`config.mk`:
```
export PLATFORM = asap7
export DESIGN_NAME = fetch_queue
export DESIGN_NICKNAME = d
export VERILOG_FILES = /design/src/rtl/fetch_queue.sv
export SDC_FILE = /design/constraint.sdc
export NUM_CORES = 1
export LEC_CHECK = 0
export BUFFER_PORTS_ARGS = -buffer_cell BUFx4_ASAP7_75t_R
export CAP_MARGIN = 20
export CORE_MARGIN = 1
export CORE_UTILIZATION = 65
export CORNER = TC
export CTS_CLUSTER_DIAMETER = 50
export CTS_CLUSTER_SIZE = 8
export DETAILED_ROUTE_END_ITERATION = 16
export GPL_TIMING_DRIVEN = 0
export PLACE_DENSITY = 0.95
export SYNTH_ARGS = -nofsm -noshare
export SYNTH_HDL_FRONTEND = slang
export SYNTH_SLANG_ARGS = --single-unit
```
`constraint.sdc`:
```
# times in ps, capacitances in fF
create_clock -name CLOCK -period 870 [get_ports CLOCK]
set_clock_uncertainty 10 [all_clocks]
set_input_delay 174 -clock CLOCK [delete_from_list [all_inputs] [get_ports CLOCK]]
set_output_delay 174 -clock CLOCK [all_outputs]
set_load 1 [all_outputs]
```
`src/rtl/fetch_queue.sv`:
```
// Decoupled instruction fetch: issues word requests, pairs in-order responses with PC+4, queues them for decode.
// Optional macro FETCH_QUEUE_BYPASS_EN forwards a response straight to decode when the queue is empty.
module fetch_queue #(
    parameter int unsigned DEPTH    = 4,
    parameter logic [31:0] RESET_PC = 32'h0000_0000
) (
    input  logic        CLOCK,
    input  logic        RESET,
    input  logic        REDIRECT,
    input  logic [31:0] REDIRECT_PC,
    output logic        IMEM_REQ,
    output logic [31:0] IMEM_ADDR,
    input  logic        IMEM_GNT,
    input  logic        IMEM_RVALID,
    input  logic [31:0] IMEM_RDATA,
    output logic        INST_VALID,
    output logic [31:0] INST_OUT,
    output logic [31:0] PCPLUS4_OUT,
    input  logic        INST_READY,
    output logic [3:0]  QUEUE_COUNT
);
    localparam int unsigned PW      = $clog2(DEPTH);
    localparam logic [3:0]  DEPTH_C = 4'(DEPTH);

    typedef logic [PW-1:0] ptr_t;

    logic [31:0] fetch_pc_q, fetch_pc_d;
    logic [3:0]  count_q, count_d;
    logic [3:0]  out_q, out_d;
    logic [3:0]  stale_q, stale_d;
    ptr_t        q_rd_q, q_rd_d, q_wr_q, q_wr_d;
    ptr_t        tag_rd_q, tag_rd_d, tag_wr_q, tag_wr_d;
    logic [31:0] q_inst_q [DEPTH];
    logic [31:0] q_inst_d [DEPTH];
    logic [31:0] q_pc4_q  [DEPTH];
    logic [31:0] q_pc4_d  [DEPTH];
    logic [31:0] tag_q    [DEPTH];
    logic [31:0] tag_d    [DEPTH];
    logic [31:0] hold_inst_q, hold_inst_d;
    logic [31:0] hold_pc4_q, hold_pc4_d;

    logic        grant, live_rsp, bypass, pop, push;
    logic [31:0] rsp_pc4;

    always_comb begin
        IMEM_REQ    = !RESET && !REDIRECT && ((count_q + out_q) < DEPTH_C);
        IMEM_ADDR   = fetch_pc_q;
        QUEUE_COUNT = count_q;
        grant       = IMEM_REQ && IMEM_GNT;
        rsp_pc4     = tag_q[tag_rd_q];
        // The oldest stale_q responses in flight belong to the pre-redirect stream.
        live_rsp    = IMEM_RVALID && (stale_q == '0) && !REDIRECT;
`ifdef FETCH_QUEUE_BYPASS_EN
        bypass      = live_rsp && (count_q == '0);
`else
        bypass      = 1'b0;
`endif
        INST_VALID  = (count_q != '0) || bypass;
        if (count_q != '0) begin
            INST_OUT    = q_inst_q[q_rd_q];
            PCPLUS4_OUT = q_pc4_q[q_rd_q];
        end else if (bypass) begin
            INST_OUT    = IMEM_RDATA;
            PCPLUS4_OUT = rsp_pc4;
        end else begin
            INST_OUT    = hold_inst_q;
            PCPLUS4_OUT = hold_pc4_q;
        end
        pop  = (count_q != '0) && INST_READY && !REDIRECT;
        push = live_rsp && !(bypass && INST_READY);
    end

    always_comb begin
        fetch_pc_d  = fetch_pc_q;
        count_d     = count_q;
        stale_d     = stale_q;
        q_rd_d      = q_rd_q;
        q_wr_d      = q_wr_q;
        tag_rd_d    = tag_rd_q;
        tag_wr_d    = tag_wr_q;
        q_inst_d    = q_inst_q;
        q_pc4_d     = q_pc4_q;
        tag_d       = tag_q;
        hold_inst_d = INST_OUT;
        hold_pc4_d  = PCPLUS4_OUT;
        out_d       = out_q + 4'(grant) - 4'(IMEM_RVALID);

        if (grant) begin
            tag_d[tag_wr_q] = fetch_pc_q + 32'd4;
            tag_wr_d        = tag_wr_q + ptr_t'(1);
            fetch_pc_d      = fetch_pc_q + 32'd4;
        end
        if (IMEM_RVALID) begin
            tag_rd_d = tag_rd_q + ptr_t'(1);
        end

        if (REDIRECT) begin
            // Everything still in flight after this cycle is from the old stream.
            fetch_pc_d = REDIRECT_PC & 32'hFFFF_FFFC;
            stale_d    = out_d;
            count_d    = '0;
            q_rd_d     = '0;
            q_wr_d     = '0;
        end else begin
            stale_d = stale_q - 4'(IMEM_RVALID && (stale_q != '0));
            if (push) begin
                q_inst_d[q_wr_q] = IMEM_RDATA;
                q_pc4_d[q_wr_q]  = rsp_pc4;
                q_wr_d           = q_wr_q + ptr_t'(1);
            end
            if (pop) begin
                q_rd_d = q_rd_q + ptr_t'(1);
            end
            count_d = count_q + 4'(push) - 4'(pop);
        end
    end

    always_ff @(posedge CLOCK) begin
        if (RESET) begin
            fetch_pc_q  <= RESET_PC;
            count_q     <= '0;
            out_q       <= '0;
            stale_q     <= '0;
            q_rd_q      <= '0;
            q_wr_q      <= '0;
            tag_rd_q    <= '0;
            tag_wr_q    <= '0;
            hold_inst_q <= '0;
            hold_pc4_q  <= '0;
        end else begin
            fetch_pc_q  <= fetch_pc_d;
            count_q     <= count_d;
            out_q       <= out_d;
            stale_q     <= stale_d;
            q_rd_q      <= q_rd_d;
            q_wr_q      <= q_wr_d;
            tag_rd_q    <= tag_rd_d;
            tag_wr_q    <= tag_wr_d;
            hold_inst_q <= hold_inst_d;
            hold_pc4_q  <= hold_pc4_d;
        end
    end

    always_ff @(posedge CLOCK) begin
        q_inst_q <= q_inst_d;
        q_pc4_q  <= q_pc4_d;
        tag_q    <= tag_d;
    end

endmodule

```
# [After elaboration in Yosys (flattened, before gate mapping)]
# Cells that the tools add are included.
[totals] wordCells=85 ff_bits=500 in_bits=70 out_inout_bits=102
[classes] n_lt_le_gt_ge=7 n_addsub=11 n_reduce_logical=18 mux=21 bitwise=5
[ops] operator="$bwmux W128" n=3
[ops] operator="$mux W32" n=12
[ops] operator="$bmux W32 S2" n=3
[ops] operator="$demux W32 S2" n=2
[ops] operator="$add A32 B3 Y32 const B" n=1
[ops] operator="$ge A3 B3 Y1 const B" n=4
[ops] operator="$not A2 Y3" n=4
[ops] operator="$sub A4 B1 Y4" n=3
[ops] operator="$logic_and A1 B1 Y1" n=10
[ops] operator="$add A2 B1 Y2 const B" n=4
[ops] operator="$add A4 B1 Y4" n=2
[ops] operator="$reduce_bool A4 Y1" n=2
[ops] operator="$lt A3 B1 Y1 const B" n=2
[ops] operator="$add A4 B4 Y4" n=1
[ops] operator="$logic_not A4 Y1" n=1
[ops] operator="$lt A4 B3 Y1 const B" n=1
[ops] operator="$mux W4" n=1
[ops] operator="$logic_not A1 Y1" n=2
[ops] operator="$reduce_and A2 Y1" n=1
[ops] operator="$reduce_bool A2 Y1" n=1
[ops] operator="$reduce_or A2 Y1" n=1
[ops] operator="$not A1 Y1" n=1

# [Longest topological paths before layout]
# Gate-level depths: netlist of the first run.
[depth] ltp_word=7 depth_mapped=13 depth_no_buf=12

# [Worst setup path after synthesis of the first run]
# No wires, ideal clock.
[synth_path] path_type="in2reg" start="input REDIRECT" end="register stale_q[2]" setup_ps=19.1 arrival_time_ps=480.8 stages=12 n_path_buf=1 t_required_ps=840.9 slack_ps=360.1 path_cell_list="NOR2x1 INVx1 AO31x2 OA21x2 BUFx2 NOR2x1 OR2x2 FAx1 XNOR2x2 XNOR2x2 AND2x2 OA22x2"
[synth_via] elab_chain_cells=7
[synth_rtl] element="start: declaration" line_no="9" rtl="input logic REDIRECT,"
[synth_rtl] element="$logic_not A1 Y1" line_no="46" rtl="IMEM_REQ = !RESET && !REDIRECT && ((count_q + out_q) < DEPTH_C);"
[synth_rtl] element="$logic_and A1 B1 Y1 (2 in series)" line_no="46"
[synth_rtl] element="$logic_and A1 B1 Y1" line_no="49" rtl="grant = IMEM_REQ && IMEM_GNT;"
[synth_rtl] element="$add A4 B1 Y4" line_no="86" rtl="out_d = out_q + 4'(grant) - 4'(IMEM_RVALID);"
[synth_rtl] element="$sub A4 B1 Y4" line_no="86"
[synth_rtl] element="$mux W4 *" line_no="97" rtl="if (REDIRECT) begin"
[synth_rtl] element="end signal: assignment" line_no="134" rtl="stale_q <= stale_d;"
[synth_rtl] element="end: declaration" line_no="30" rtl="logic [3:0] stale_q, stale_d;"
# Mark *: on every way between the ends. The rest lies on a longest branch, timed or not.
# A chain may end at the register's enable or synchronous reset.

# [Worst setup path after layout of the first run]
[layout_path] start="register count_q[0], in the netlist QUEUE_COUNT[0]" end="output PCPLUS4_OUT[29]"
[layout_via] elab_chain_cells=2
[layout_rtl] element="start: declaration" line_no="28" rtl="logic [3:0] count_q, count_d;"
[layout_rtl] element="start signal: assignment" line_no="132" rtl="count_q <= count_d;"
[layout_rtl] element="$reduce_bool A4 Y1" line_no="59" rtl="if (count_q != '0) begin"
[layout_rtl] element="$mux W32" line_no="59"
[layout_rtl] element="end: declaration" line_no="18" rtl="output logic [31:0] PCPLUS4_OUT,"
# No other way between the ends.

==> results of run 1 <==
## power breakdown
group	internal [W]	switching, W
registers	0.000907	0.0000928
clock network	0.000531	0.000288
logic	0.000320	0.000251
## per-layer routing
metal / vias to the layer above / share of wire [%] / GRT usage, % / wire length [µm]
M7: - / 0 / 0 / 0
M6: 0 / 0.040 / 0 / 3
M5: 6 / 2.8 / 3.02 / 208
M4: 255 / 14 / 4.22 / 1080
M3: 2082 / 51 / 32.1 / 3780
M2: 12518 / 32 / 33.9 / 2390
M1: 8725 / - / - / -
## stage by stage
step | area (µm²) | hold WS (ps)
final | 365 | 44.7
after CTS | 365 | 45.0
after detailed placement | 342 | 44.8
after global routing | 365 | 46.9
after floorplan | 320 | 42.2
after global placement | 342 | 43.9
## kinds of logic after synthesis
kind of cell               count (synthesis)  share of synthesized area (%)
other                                      1                         0.0137
DFF                                      482                           43.9
buffers and inverters                    422                           7.72
xor gates and xnor gates                  37                           1.87
adders and majority gates                  2                          0.127
and+or+nand+nor                          762                           21.0
AOI/OAI and AO/OA                        799                           25.4
## critical path, delay by kind of cell (launching register included)
family	cells	cell delay [ps]
flops	1	50
simple gates	1	43
buf+inv	5	179
compound gates	2	71
## placed cells by master, fill, tap and decap left out, types with 9 or more instances in the layout
| master | count |
|---|---|
| DFFHQNx1 | 482 |
| AO21x1 | 348 |
| INVx1 | 226 |
| NAND2x1 | 213 |
| NOR2x1 | 205 |
| AND2x2 | 197 |
| BUFx2 | 173 |
| BUFx4 | 165 |
| OA21x2 | 162 |
| OA211x2 | 156 |
| AOI21x1 | 63 |
| BUFx16f | 63 |
| OR3x1 | 48 |
| OR2x2 | 39 |
| XNOR2x2 | 29 |
| AND3x1 | 28 |
| AO32x1 | 27 |
| OAI21x1 | 25 |
| BUFx3 | 14 |
| OR4x1 | 11 |
| AND4x1 | 10 |
| BUFx8 | 9 |
## how the worst max path moves through the flow
stage | cells after the start | startpoint | to | slack, ps
floorplan | 12 | REDIRECT | stale_q[2]$_SDFF_PP0_ | 360
global placement | 7 | REDIRECT | IMEM_REQ | 272
detailed placement | 7 | REDIRECT | IMEM_REQ | 270
CTS | 8 | QUEUE_COUNT[0]$_SDFF_PP0_ | PCPLUS4_OUT[29] | 243
global route | 8 | QUEUE_COUNT[0]$_SDFF_PP0_ | PCPLUS4_OUT[29] | 229
finish | 8 | QUEUE_COUNT[0]$_SDFF_PP0_ | PCPLUS4_OUT[29] | 243
## registers in the layout, summed over array words and instances (netlist names)
name         flops
IMEM_ADDR       30
tag_wr_q         2
stale_q          4
QUEUE_COUNT      4
tag_q          120
q_inst_q       128
hold_pc4_q      32
q_rd_q           2
tag_rd_q         2
out_q            4
hold_inst_q     32
q_pc4_q        120
q_wr_q           2
## cell type report
| class | instances | area (µm²) | share of cell area, % |
|---|---|---|---|
| multi-input combinational | 1600 | 155 | 42.5 |
| buffer | 194 | 14.7 | 4.04 |
| clock inverter | 5 | 0.919 | 0.252 |
| sequential | 482 | 141 | 38.5 |
| clock buffer | 72 | 21.8 | 5.97 |
| inverter | 228 | 10.0 | 2.74 |
| timing repair buffer | 165 | 16.8 | 4.62 |
| tap | 162 | 4.72 | 1.30 |
| tie | 2 | 0.0875 | 0.0240 |
==> summary.txt, run 1 <==
STA
  • Period minus WS final: 627 ps
  • Final setup fails: 0
  • Pins Over Slew Limit: 0
  • RSZ-0062 raised after global routing: false
  • Relative slew slack: 72.3%
  • Worst Tran Pin Value: 88.7 ps
  • Final worst slack: 243 ps
  • TNS Setup: 0 ps
  • Fmax: 1.60 GHz
  • Final Hold Vio Count: 0
  • Fin crit share: 72.1%

Routing
  • DRT antenna net count: 0
  • DR iter-0 viols: 484
  • DRC: 0
  • Final wirelength: 7.47 mm
  • Routed wire per std cell: 2.57 µm
  • Drt via density: 8.11
  • Routed via count: 23586
  • Pre-antenna DRT Iters: 4

Placed design
  • Cells after DPL: 2833
  • Buffers on Ports: 165
  • Dpl hpwl: 5.26 mm
  • Worst slack, placed: 270 ps
  • RePlAce Congestion: 0.586

Die
  • Io pins: 172
  • Core ar.: 484 µm²
  • Initial core utilization: 66.2%
  • Die area: 586 µm²
  • Row cnt: 81
  • Die X: 24.2 µm
  • Die Y: 24.2 µm

Critical path
  • Crit start category: register
  • Slowest stage delay, CP: 53 ps
  • Worst EP required: 686 ps
  • FF-to-FF setup slack: 413 ps
  • Reg-to-reg endpoint: stale_q[2]$_SDFF_PP0_
  • Path type of the worst setup path: register to output port
  • CP endpoint kind: output port
  • Max stage delay cell, worst path: OA211x2
  • Most used cell, CP: BUFx2
  • Critical Path AT: 443 ps
  • Crit path cell chain: BUFx2, AND4x1, INVx1, BUFx2, BUFx2, OA211x2, AOI21x1, BUFx4
  • Critical path peak fanout: 10
  • Worst Reg-to-Reg Cells: 12
  • Worst R2R Start: out_q[2]$_SDFF_PP0_

Yosys
  • Largest area contributor in the netlist: DFFHQNx1
  • Flop and latch count out of synthesis: 482
  • Total of warnings raised by yosys: 1
  • Register area share after synthesis: 43.9%
  • Primary FF master, synth: DFFHQNx1
  • Top-count cell post-synth: DFFHQNx1
  • Post-Syn Area: 320 µm²
  • Synth top area share: 43.9%
  • Syn_area_per_cell: 0.128 µm²
  • Cells after synthesis: 2505
  • Synth async-reset ratio: 0%
  • Netlist cell types: 39
  • Post-synth top cells: 482 x DFFHQNx1, 348 x AO21x1, 226 x INVx1, 213 x NAND2x1, 205 x NOR2x1
  • Synth area leaders: DFFHQNx1 44%, AO21x1 9.5%, NAND2x1 5.8%

Pwr
  • Worst vdd ir: 0.00288 V
  • Power Total: 0.00239 W
  • Leak: 362 nW
  • Power density over the cells: 6550 nW/µm²

Final layout
  • # nets final: 2815
  • Fin util: 75.3%
  • FILL cells: 1964
  • Number of diodes: 0
  • Area grow syn2layout: 13.8%
  • Finished Layout Cells: 2910
  • Share of cells above drive strength 1: 38.0%

Global routing
  • Vias in the first global route: 21636
  • Total grt overflow: 0
  • Largest net degree at the start of global routing: 11
  • First-pass GRT wire length: 11.4 mm
  • Total track usage: 15.1%

Worst hold path
  • Hold Path Depth: 1
  • WHS Endpoint: tag_q[66]$_DFFE_PP_
  • Hold Crit Class: register to register
  • Hold wc startpoint: tag_q[66]$_DFFE_PP_

Clock network
  • Post-CTS Repair Setup Buffers: 0
  • H-tree levels: 3
  • TritonCTS clock tree: built
  • Clock sink count: 482
  • Longest Clk Path Bufs: 3
  • Hold Buf Count CTS: 0
  • Clock Latency Late Sink: 97 ps
  • CTS buffer count: 70
  • Clock slew at reported path FFs: 10 ps
  • Clock root cell: BUFx8
  • Post-cts resize count: 0

Run status
  • Status: finished, final reports clean

Run
  • Number of max-cap violations: 0
Note: power is estimated with default switching activity, not from simulation.
==> run 2: changes to the inputs <==
--- a/config.mk
+++ b/config.mk
@@ -8,13 +8,13 @@
 export BUFFER_PORTS_ARGS = -buffer_cell BUFx4_ASAP7_75t_R
 export CAP_MARGIN = 20
 export CORE_MARGIN = 1
-export CORE_UTILIZATION = 65
+export CORE_UTILIZATION = 61
 export CORNER = TC
 export CTS_CLUSTER_DIAMETER = 50
 export CTS_CLUSTER_SIZE = 8
 export DETAILED_ROUTE_END_ITERATION = 16
 export GPL_TIMING_DRIVEN = 0
-export PLACE_DENSITY = 0.95
+export PLACE_DENSITY = 0.93
 export SYNTH_ARGS = -nofsm -noshare
 export SYNTH_HDL_FRONTEND = slang
 export SYNTH_SLANG_ARGS = --single-unit
==> constraint.sdc (replaced) <==
# times in ps, capacitances in fF
create_clock -name CLOCK -period 605 [get_ports CLOCK]
set_clock_uncertainty 10 [all_clocks]
set_input_delay 121 -clock CLOCK [delete_from_list [all_inputs] [get_ports CLOCK]]
set_output_delay 121 -clock CLOCK [all_outputs]
set_load 1 [all_outputs]
==> summary.txt, run 2 (synthesis results as in run 1) <==
Clock network
  • Clock slew at reported path FFs: 10 ps (about the same)
  • Clock sink count: 482 (unchanged)
  • Post-cts resize count: 0 (unchanged)
  • Clock root cell: BUFx8 (unchanged)
  • Hold Buf Count CTS: 0 (unchanged)
  • TritonCTS clock tree: built (unchanged)
  • Clock Latency Late Sink: 99 ps (was 97 ps)
  • Post-CTS Repair Setup Buffers: 0 (unchanged)
  • H-tree levels: 3 (unchanged)
  • Longest Clk Path Bufs: 3 (unchanged)
  • CTS buffer count: 70 (unchanged)

Placed design
  • RePlAce Congestion: 0.599 (was 0.586)
  • Dpl hpwl: 5.29 mm (was 5.26 mm)
  • Buffers on Ports: 165 (unchanged)

Die
  • Die area: 621 µm² (was 586 µm²)
  • Initial core utilization: 61.8% (was 66.2%)
  • Die X: 24.9 µm (was 24.2 µm)
  • Die Y: 24.9 µm (was 24.2 µm)
  • Core ar.: 518 µm² (was 484 µm²)
  • Io pins: 172 (unchanged)
  • Row cnt: 84 (was 81)

STA
  • Fin crit share: 94.8%
  • RSZ-0062 raised after global routing: false (unchanged)
  • Final Hold Vio Count: 0 (unchanged)
  • Final setup fails: 0 (unchanged)
  • Period minus WS final: 573 ps
  • WHS: 44.8 ps (was 44.7 ps)
  • TNS Setup: 0 ps (unchanged)
  • Pins Over Slew Limit: 0 (unchanged)
  • Fmax: 1.74 GHz
  • Relative slew slack: 71.1% (was 72.3%)
  • Worst Tran Pin Value: 92.6 ps (was 88.7 ps)

Critical path
  • Worst EP required: 474 ps (was 686 ps)
  • Path type of the worst setup path: register to output port (unchanged)
  • Crit start category: register (unchanged)
  • Critical path peak fanout: 10 (unchanged)
  • CP endpoint kind: output port (unchanged)
  • Worst Reg-to-Reg Cells: 12 (unchanged)
  • Critical Path AT: 442 ps (was 443 ps)

Global routing
  • Largest net degree at the start of global routing: 11 (unchanged)
  • Total track usage: 14.3% (was 15.1%)
  • Gr busiest metal: M2 (unchanged)
  • M3 Track Usage GR: 30.8% (was 32.1%)
  • M4 track demand over resource: 4.95% (was 4.22%)
  • Total grt overflow: 0 (unchanged)
  • Vias in the first global route: 21886 (was 21636)
  • M2 usage: 31.3% (was 33.9%)
  • First-pass GRT wire length: 11.4 mm (about the same)

Final layout
  • Commonest non-fill, non-tap cell in the layout: DFFHQNx1 (unchanged)
  • FILL cells: 2121 (was 1964)
  • # nets final: 2815 (unchanged)
  • Largest Register: q_inst_q (unchanged)
  • Number of diodes: 0 (unchanged)
  • Most frequent cells in the layout: 482 x DFFHQNx1, 348 x AO21x1, 226 x INVx1 (unchanged)
  • Area grow syn2layout: 14.1% (was 13.8%)
  • Max FFs per register: 128 (unchanged)
  • Share of cells above drive strength 1: 38.0% (unchanged)
  • Largest regs: q_inst_q x128, q_pc4_q x120, tag_q x120 (unchanged)

Routing
  • DRC: 0 (unchanged)
  • Final wirelength: 7.47 mm (about the same)
  • DR iter-0 viols: 496 (was 484)
  • Drt via density: 8.08 (was 8.11)
  • Routed via count: 23565 (was 23586)
  • Pre-antenna DRT Iters: 4 (unchanged)
  • DRT antenna net count: 0 (unchanged)
  • Routed wire per std cell: 2.56 µm (was 2.57 µm)

Pwr
  • Power density over the cells: 9480 nW/µm² (was 6550 nW/µm²)
  • Worst vdd ir: 0.00362 V (was 0.00288 V)
  • Leak: 363 nW (was 362 nW)

Run status
  • Status: finished, final reports clean (unchanged)

Worst hold path
  • Hold Path Depth: 1 (unchanged)
  • Hold Crit Class: register to register (unchanged)

Run
  • Number of max-cap violations: 0 (unchanged)
-- run 2: cell types whose count changed in the layout (fill, tap and decap cells not counted), sizes merged --
cell and delta:
INV -3, BUF +2, CKINVDC +1
-- run 2: power by group --
part	internal, W	switching, W
sequential	0.00130	0.000134
combinational	0.000460	0.000364
clock	0.000784	0.000416
total	0.00255	0.000914
-- run 2: critical path: stages, from the launching register on --
cell	delay, ps
DFFHQNx1	48
BUFx2	31
AND4x1	48
INVx1	35
BUFx2	43
BUFx2	40
OA211x2	52
AOI21x1	17
BUFx4	28
-- run 2: through the flow --
step / util, % / std cells / power [W] / instance area (µm²) / worst slack, ps
2_1_floorplan: - / 2506 / 0.00211 / 320 / 148
3_3_place_gp: 66.0 / 2839 / 0.00224 / 342 / 64.0
3_5_place_dp: 66.0 / 2839 / 0.00226 / 342 / 56.4
4_1_cts: 70.5 / 2916 / 0.00345 / 365 / 36.2
5_1_grt: 70.5 / 2916 / 0.00354 / 365 / 19.4
6_report: 70.5 / 2916 / 0.00346 / 365 / 31.5
-- run 2: worst paths after layout --
| check | to | slack (ps) | from |
|---|---|---|---|
| worst max-delay path | PCPLUS4_OUT[29] | 32 | QUEUE_COUNT[0]$_SDFF_PP0_ |
| worst min-delay path | tag_q[66]$_DFFE_PP_ | 45 | tag_q[66]$_DFFE_PP_ |
| worst max register to register | stale_q[2]$_SDFF_PP0_ | 138 | out_q[2]$_SDFF_PP0_ |
| worst min register to register | tag_q[66]$_DFFE_PP_ | 45 | tag_q[66]$_DFFE_PP_ |
-- run 2: layer usage --
| layer | part of all wire (%) | wire length [µm] |
|---|---|---|
| M7 | 0 | 0 |
| M6 | 0.040 | 3 |
| M5 | 2.4 | 179 |
| M4 | 15 | 1090 |
| M3 | 51 | 3770 |
| M2 | 32 | 2420 |
-- run 2: cell type report --
type                    count  area (µm²)  area share, %
multi-input cells        1600         155           42.4
clock inverters             3       0.919          0.251
tie cells                   2      0.0875         0.0239
inverters                 228        10.0           2.74
clock buffers              74        22.4           6.14
well taps                 168        4.90           1.34
plain buffers             194        14.7           4.03
flip-flops and latches    482         141           38.5
repair buffers            165        16.8           4.61
==> run 3: changes to the inputs <==
--- a/config.mk
+++ b/config.mk
@@ -7,11 +7,13 @@
 export LEC_CHECK = 0
 export BUFFER_PORTS_ARGS = -buffer_cell BUFx4_ASAP7_75t_R
 export CAP_MARGIN = 20
+export CORE_ASPECT_RATIO = 1.5
 export CORE_MARGIN = 1
 export CORE_UTILIZATION = 61
 export CORNER = TC
+export CTS_BUF_LIST = BUFx4_ASAP7_75t_R BUFx8_ASAP7_75t_R BUFx16f_ASAP7_75t_R
 export CTS_CLUSTER_DIAMETER = 50
-export CTS_CLUSTER_SIZE = 8
+export CTS_CLUSTER_SIZE = 40
 export DETAILED_ROUTE_END_ITERATION = 16
 export GPL_TIMING_DRIVEN = 0
 export PLACE_DENSITY = 0.93
==> summary.txt, run 3 (synthesis results as in run 1) <==
Final layout
  • Max FFs per register: 128 (unchanged)
  • # nets final: 2761 (was 2815)
  • Number of diodes: 0 (unchanged)
  • Commonest non-fill, non-tap cell in the layout: DFFHQNx1 (unchanged)
  • Most frequent cells in the layout: 482 x DFFHQNx1, 348 x AO21x1, 226 x INVx1 (unchanged)
  • FILL cells: 2332 (was 2121)
  • Largest regs: q_inst_q x128, q_pc4_q x120, tag_q x120 (unchanged)
  • Fin util: 67.1% (was 70.5%)
  • Largest Register: q_inst_q (unchanged)
  • Share of cells above drive strength 1: 36.6% (was 38.0%)
  • Area grow syn2layout: 8.88% (was 14.1%)

Global routing
  • First-pass GRT wire length: 10.8 mm (was 11.4 mm)
  • Gr busiest metal: M3 (was M2)
  • Vias in the first global route: 21288 (was 21886)
  • M4 track demand over resource: 1.83% (was 4.95%)
  • Total track usage: 13.1% (was 14.3%)
  • Largest net degree at the start of global routing: 41 (was 11)
  • M3 Track Usage GR: 31.8% (was 30.8%)
  • Total grt overflow: 0 (unchanged)
  • M2 usage: 26.9% (was 31.3%)

Pwr
  • Power density over the cells: 7740 nW/µm² (was 9480 nW/µm²)
  • Worst vdd ir: 0.00365 V (was 0.00362 V)
  • Leak: 335 nW (was 363 nW)

Clock network
  • H-tree levels: 1 (was 3)
  • Post-cts resize count: 0 (unchanged)
  • Clock slew at reported path FFs: 25 ps (was 10 ps)
  • Hold Buf Count CTS: 0 (unchanged)
  • Post-CTS Repair Setup Buffers: 0 (unchanged)
  • CTS buffer count: 16 (was 70)
  • Clock Latency Late Sink: 91 ps (was 99 ps)
  • Longest Clk Path Bufs: 3 (unchanged)
  • Clock root cell: BUFx8 (unchanged)
  • TritonCTS clock tree: built (unchanged)
  • Clock sink count: 482 (unchanged)

STA
  • TNS Setup: 0 ps (unchanged)
  • Period minus WS final: 570 ps (was 573 ps)
  • Relative slew slack: 73.0% (was 71.1%)
  • Final Hold Vio Count: 0 (unchanged)
  • Worst Tran Pin Value: 86.5 ps (was 92.6 ps)
  • Final setup fails: 0 (unchanged)
  • Fin crit share: 94.2% (was 94.8%)
  • Fmax: 1.75 GHz (was 1.74 GHz)
  • RSZ-0062 raised after global routing: false (unchanged)
  • Pins Over Slew Limit: 0 (unchanged)

Routing
  • DRC: 0 (unchanged)
  • Final wirelength: 6.87 mm (was 7.47 mm)
  • M2 wire length: 2.19 mm (was 2.42 mm)
  • DR iter-0 viols: 521 (was 496)
  • DRT antenna net count: 0 (unchanged)
  • Routed length on M4: 689 µm (was 1.09 mm)
  • Routed via count: 22303 (was 23565)
  • Drt via density: 7.70 (was 8.08)
  • Pre-antenna DRT Iters: 4 (unchanged)
  • Routed wl M3: 3.85 mm (was 3.77 mm)
  • Routed wire per std cell: 2.37 µm (was 2.56 µm)

Die
  • Die area: 623 µm² (was 621 µm²)
  • Initial core utilization: 61.6% (was 61.8%)
  • Io pins: 172 (unchanged)
  • Die Y: 30.1 µm (was 24.9 µm)
  • Die X: 20.7 µm (was 24.9 µm)
  • Core ar.: 520 µm² (was 518 µm²)
  • Row cnt: 103 (was 84)

Worst hold path
  • Hold Crit Class: register to register (unchanged)

Critical path
  • Max stage delay cell, worst path: OA211x2 (unchanged)
  • Worst EP required: 474 ps (about the same)
  • CP endpoint kind: output port (unchanged)
  • Critical Path AT: 439 ps (was 442 ps)
  • Critical path peak fanout: 10 (unchanged)
  • Most used cell, CP: BUFx2 (unchanged)
  • Crit path cell chain: BUFx2, AND4x1, INVx1, BUFx2, BUFx2, OA211x2, AOI21x1, BUFx4 (unchanged)
  • Crit start category: register (unchanged)
  • Buf+Inv Stages, Crit Path: 5 (unchanged)
  • Family with the most delay on the worst path: buffers and inverters (unchanged)
  • Slowest stage delay, CP: 55 ps (was 52 ps)
  • Path type of the worst setup path: register to output port (unchanged)

Placed design
  • Dpl hpwl: 5.34 mm (was 5.29 mm)
  • Buffers on Ports: 165 (unchanged)
  • RePlAce Congestion: 0.609 (was 0.599)

Run status
  • Status: finished, final reports clean (unchanged)

Run
  • Number of max-cap violations: 0 (unchanged)
run 3: cell count changes in the layout (fill, tap and decap cells not counted), sizes merged:
cell | before | now
BUF | 433 | 376
CKINVDC | 2 | 1
INV | 229 | 228
run 3: path summary, 6_finish.rpt:
| check | start | endpoint | slack, ps | cells past startpoint |
|---|---|---|---|---|
| hold / removal | tag_q[66]$_DFFE_PP_ | tag_q[66]$_DFFE_PP_ | 46 | 1 |
| hold reg to reg | tag_q[66]$_DFFE_PP_ | tag_q[66]$_DFFE_PP_ | 46 | 1 |
| setup / recovery | QUEUE_COUNT[0]$_SDFF_PP0_ | PCPLUS4_OUT[29] | 35 | 8 |
| setup reg to reg | out_q[3]$_SDFF_PP0_ | stale_q[2]$_SDFF_PP0_ | 140 | 12 |
run 3: routing by layer:
metal  share of wire (%)  up-vias
M7                     0        -
M6                     0        2
M5                   2.2        2
M4                    10      117
M3                    56     1435
M2                    32    12135
M1                     -     8612
run 3: cell type report:
type	instances	area (µm²)	share of cell area (%)
inverter	228	10.0	2.87
clock inverter	1	0.554	0.159
multi-input combinational	1600	155	44.4
buffer	194	14.7	4.23
tap	206	6.01	1.72
clock buffer	17	5.02	1.44
timing repair buffer	165	16.8	4.83
tie	2	0.0875	0.0251
sequential	482	141	40.3
run 3: report_power, final:
group	switching [W]	internal [W]	total, W
sequential	0.000133	0.00128	0.00142
clock	0.000290	0.000183	0.000473
combinational	0.000349	0.000460	0.000809
total	0.000773	0.00193	0.00270
run 3: metrics by stage:
stage | total power [W] | hold slack [ps] | instances | setup slack, ps | instance area, µm²
6_report | 0.00270 | 45.8 | 2895 | 34.9 | 349
5_1_grt | 0.00276 | 45.2 | 2895 | 20.6 | 349
4_1_cts | 0.00269 | 46.0 | 2895 | 34.7 | 349
3_5_place_dp | 0.00226 | 46.2 | 2877 | 69.6 | 343
3_3_place_gp | 0.00224 | 43.7 | 2877 | 77.9 | 343
2_1_floorplan | 0.00211 | 42.2 | 2506 | 148 | 320
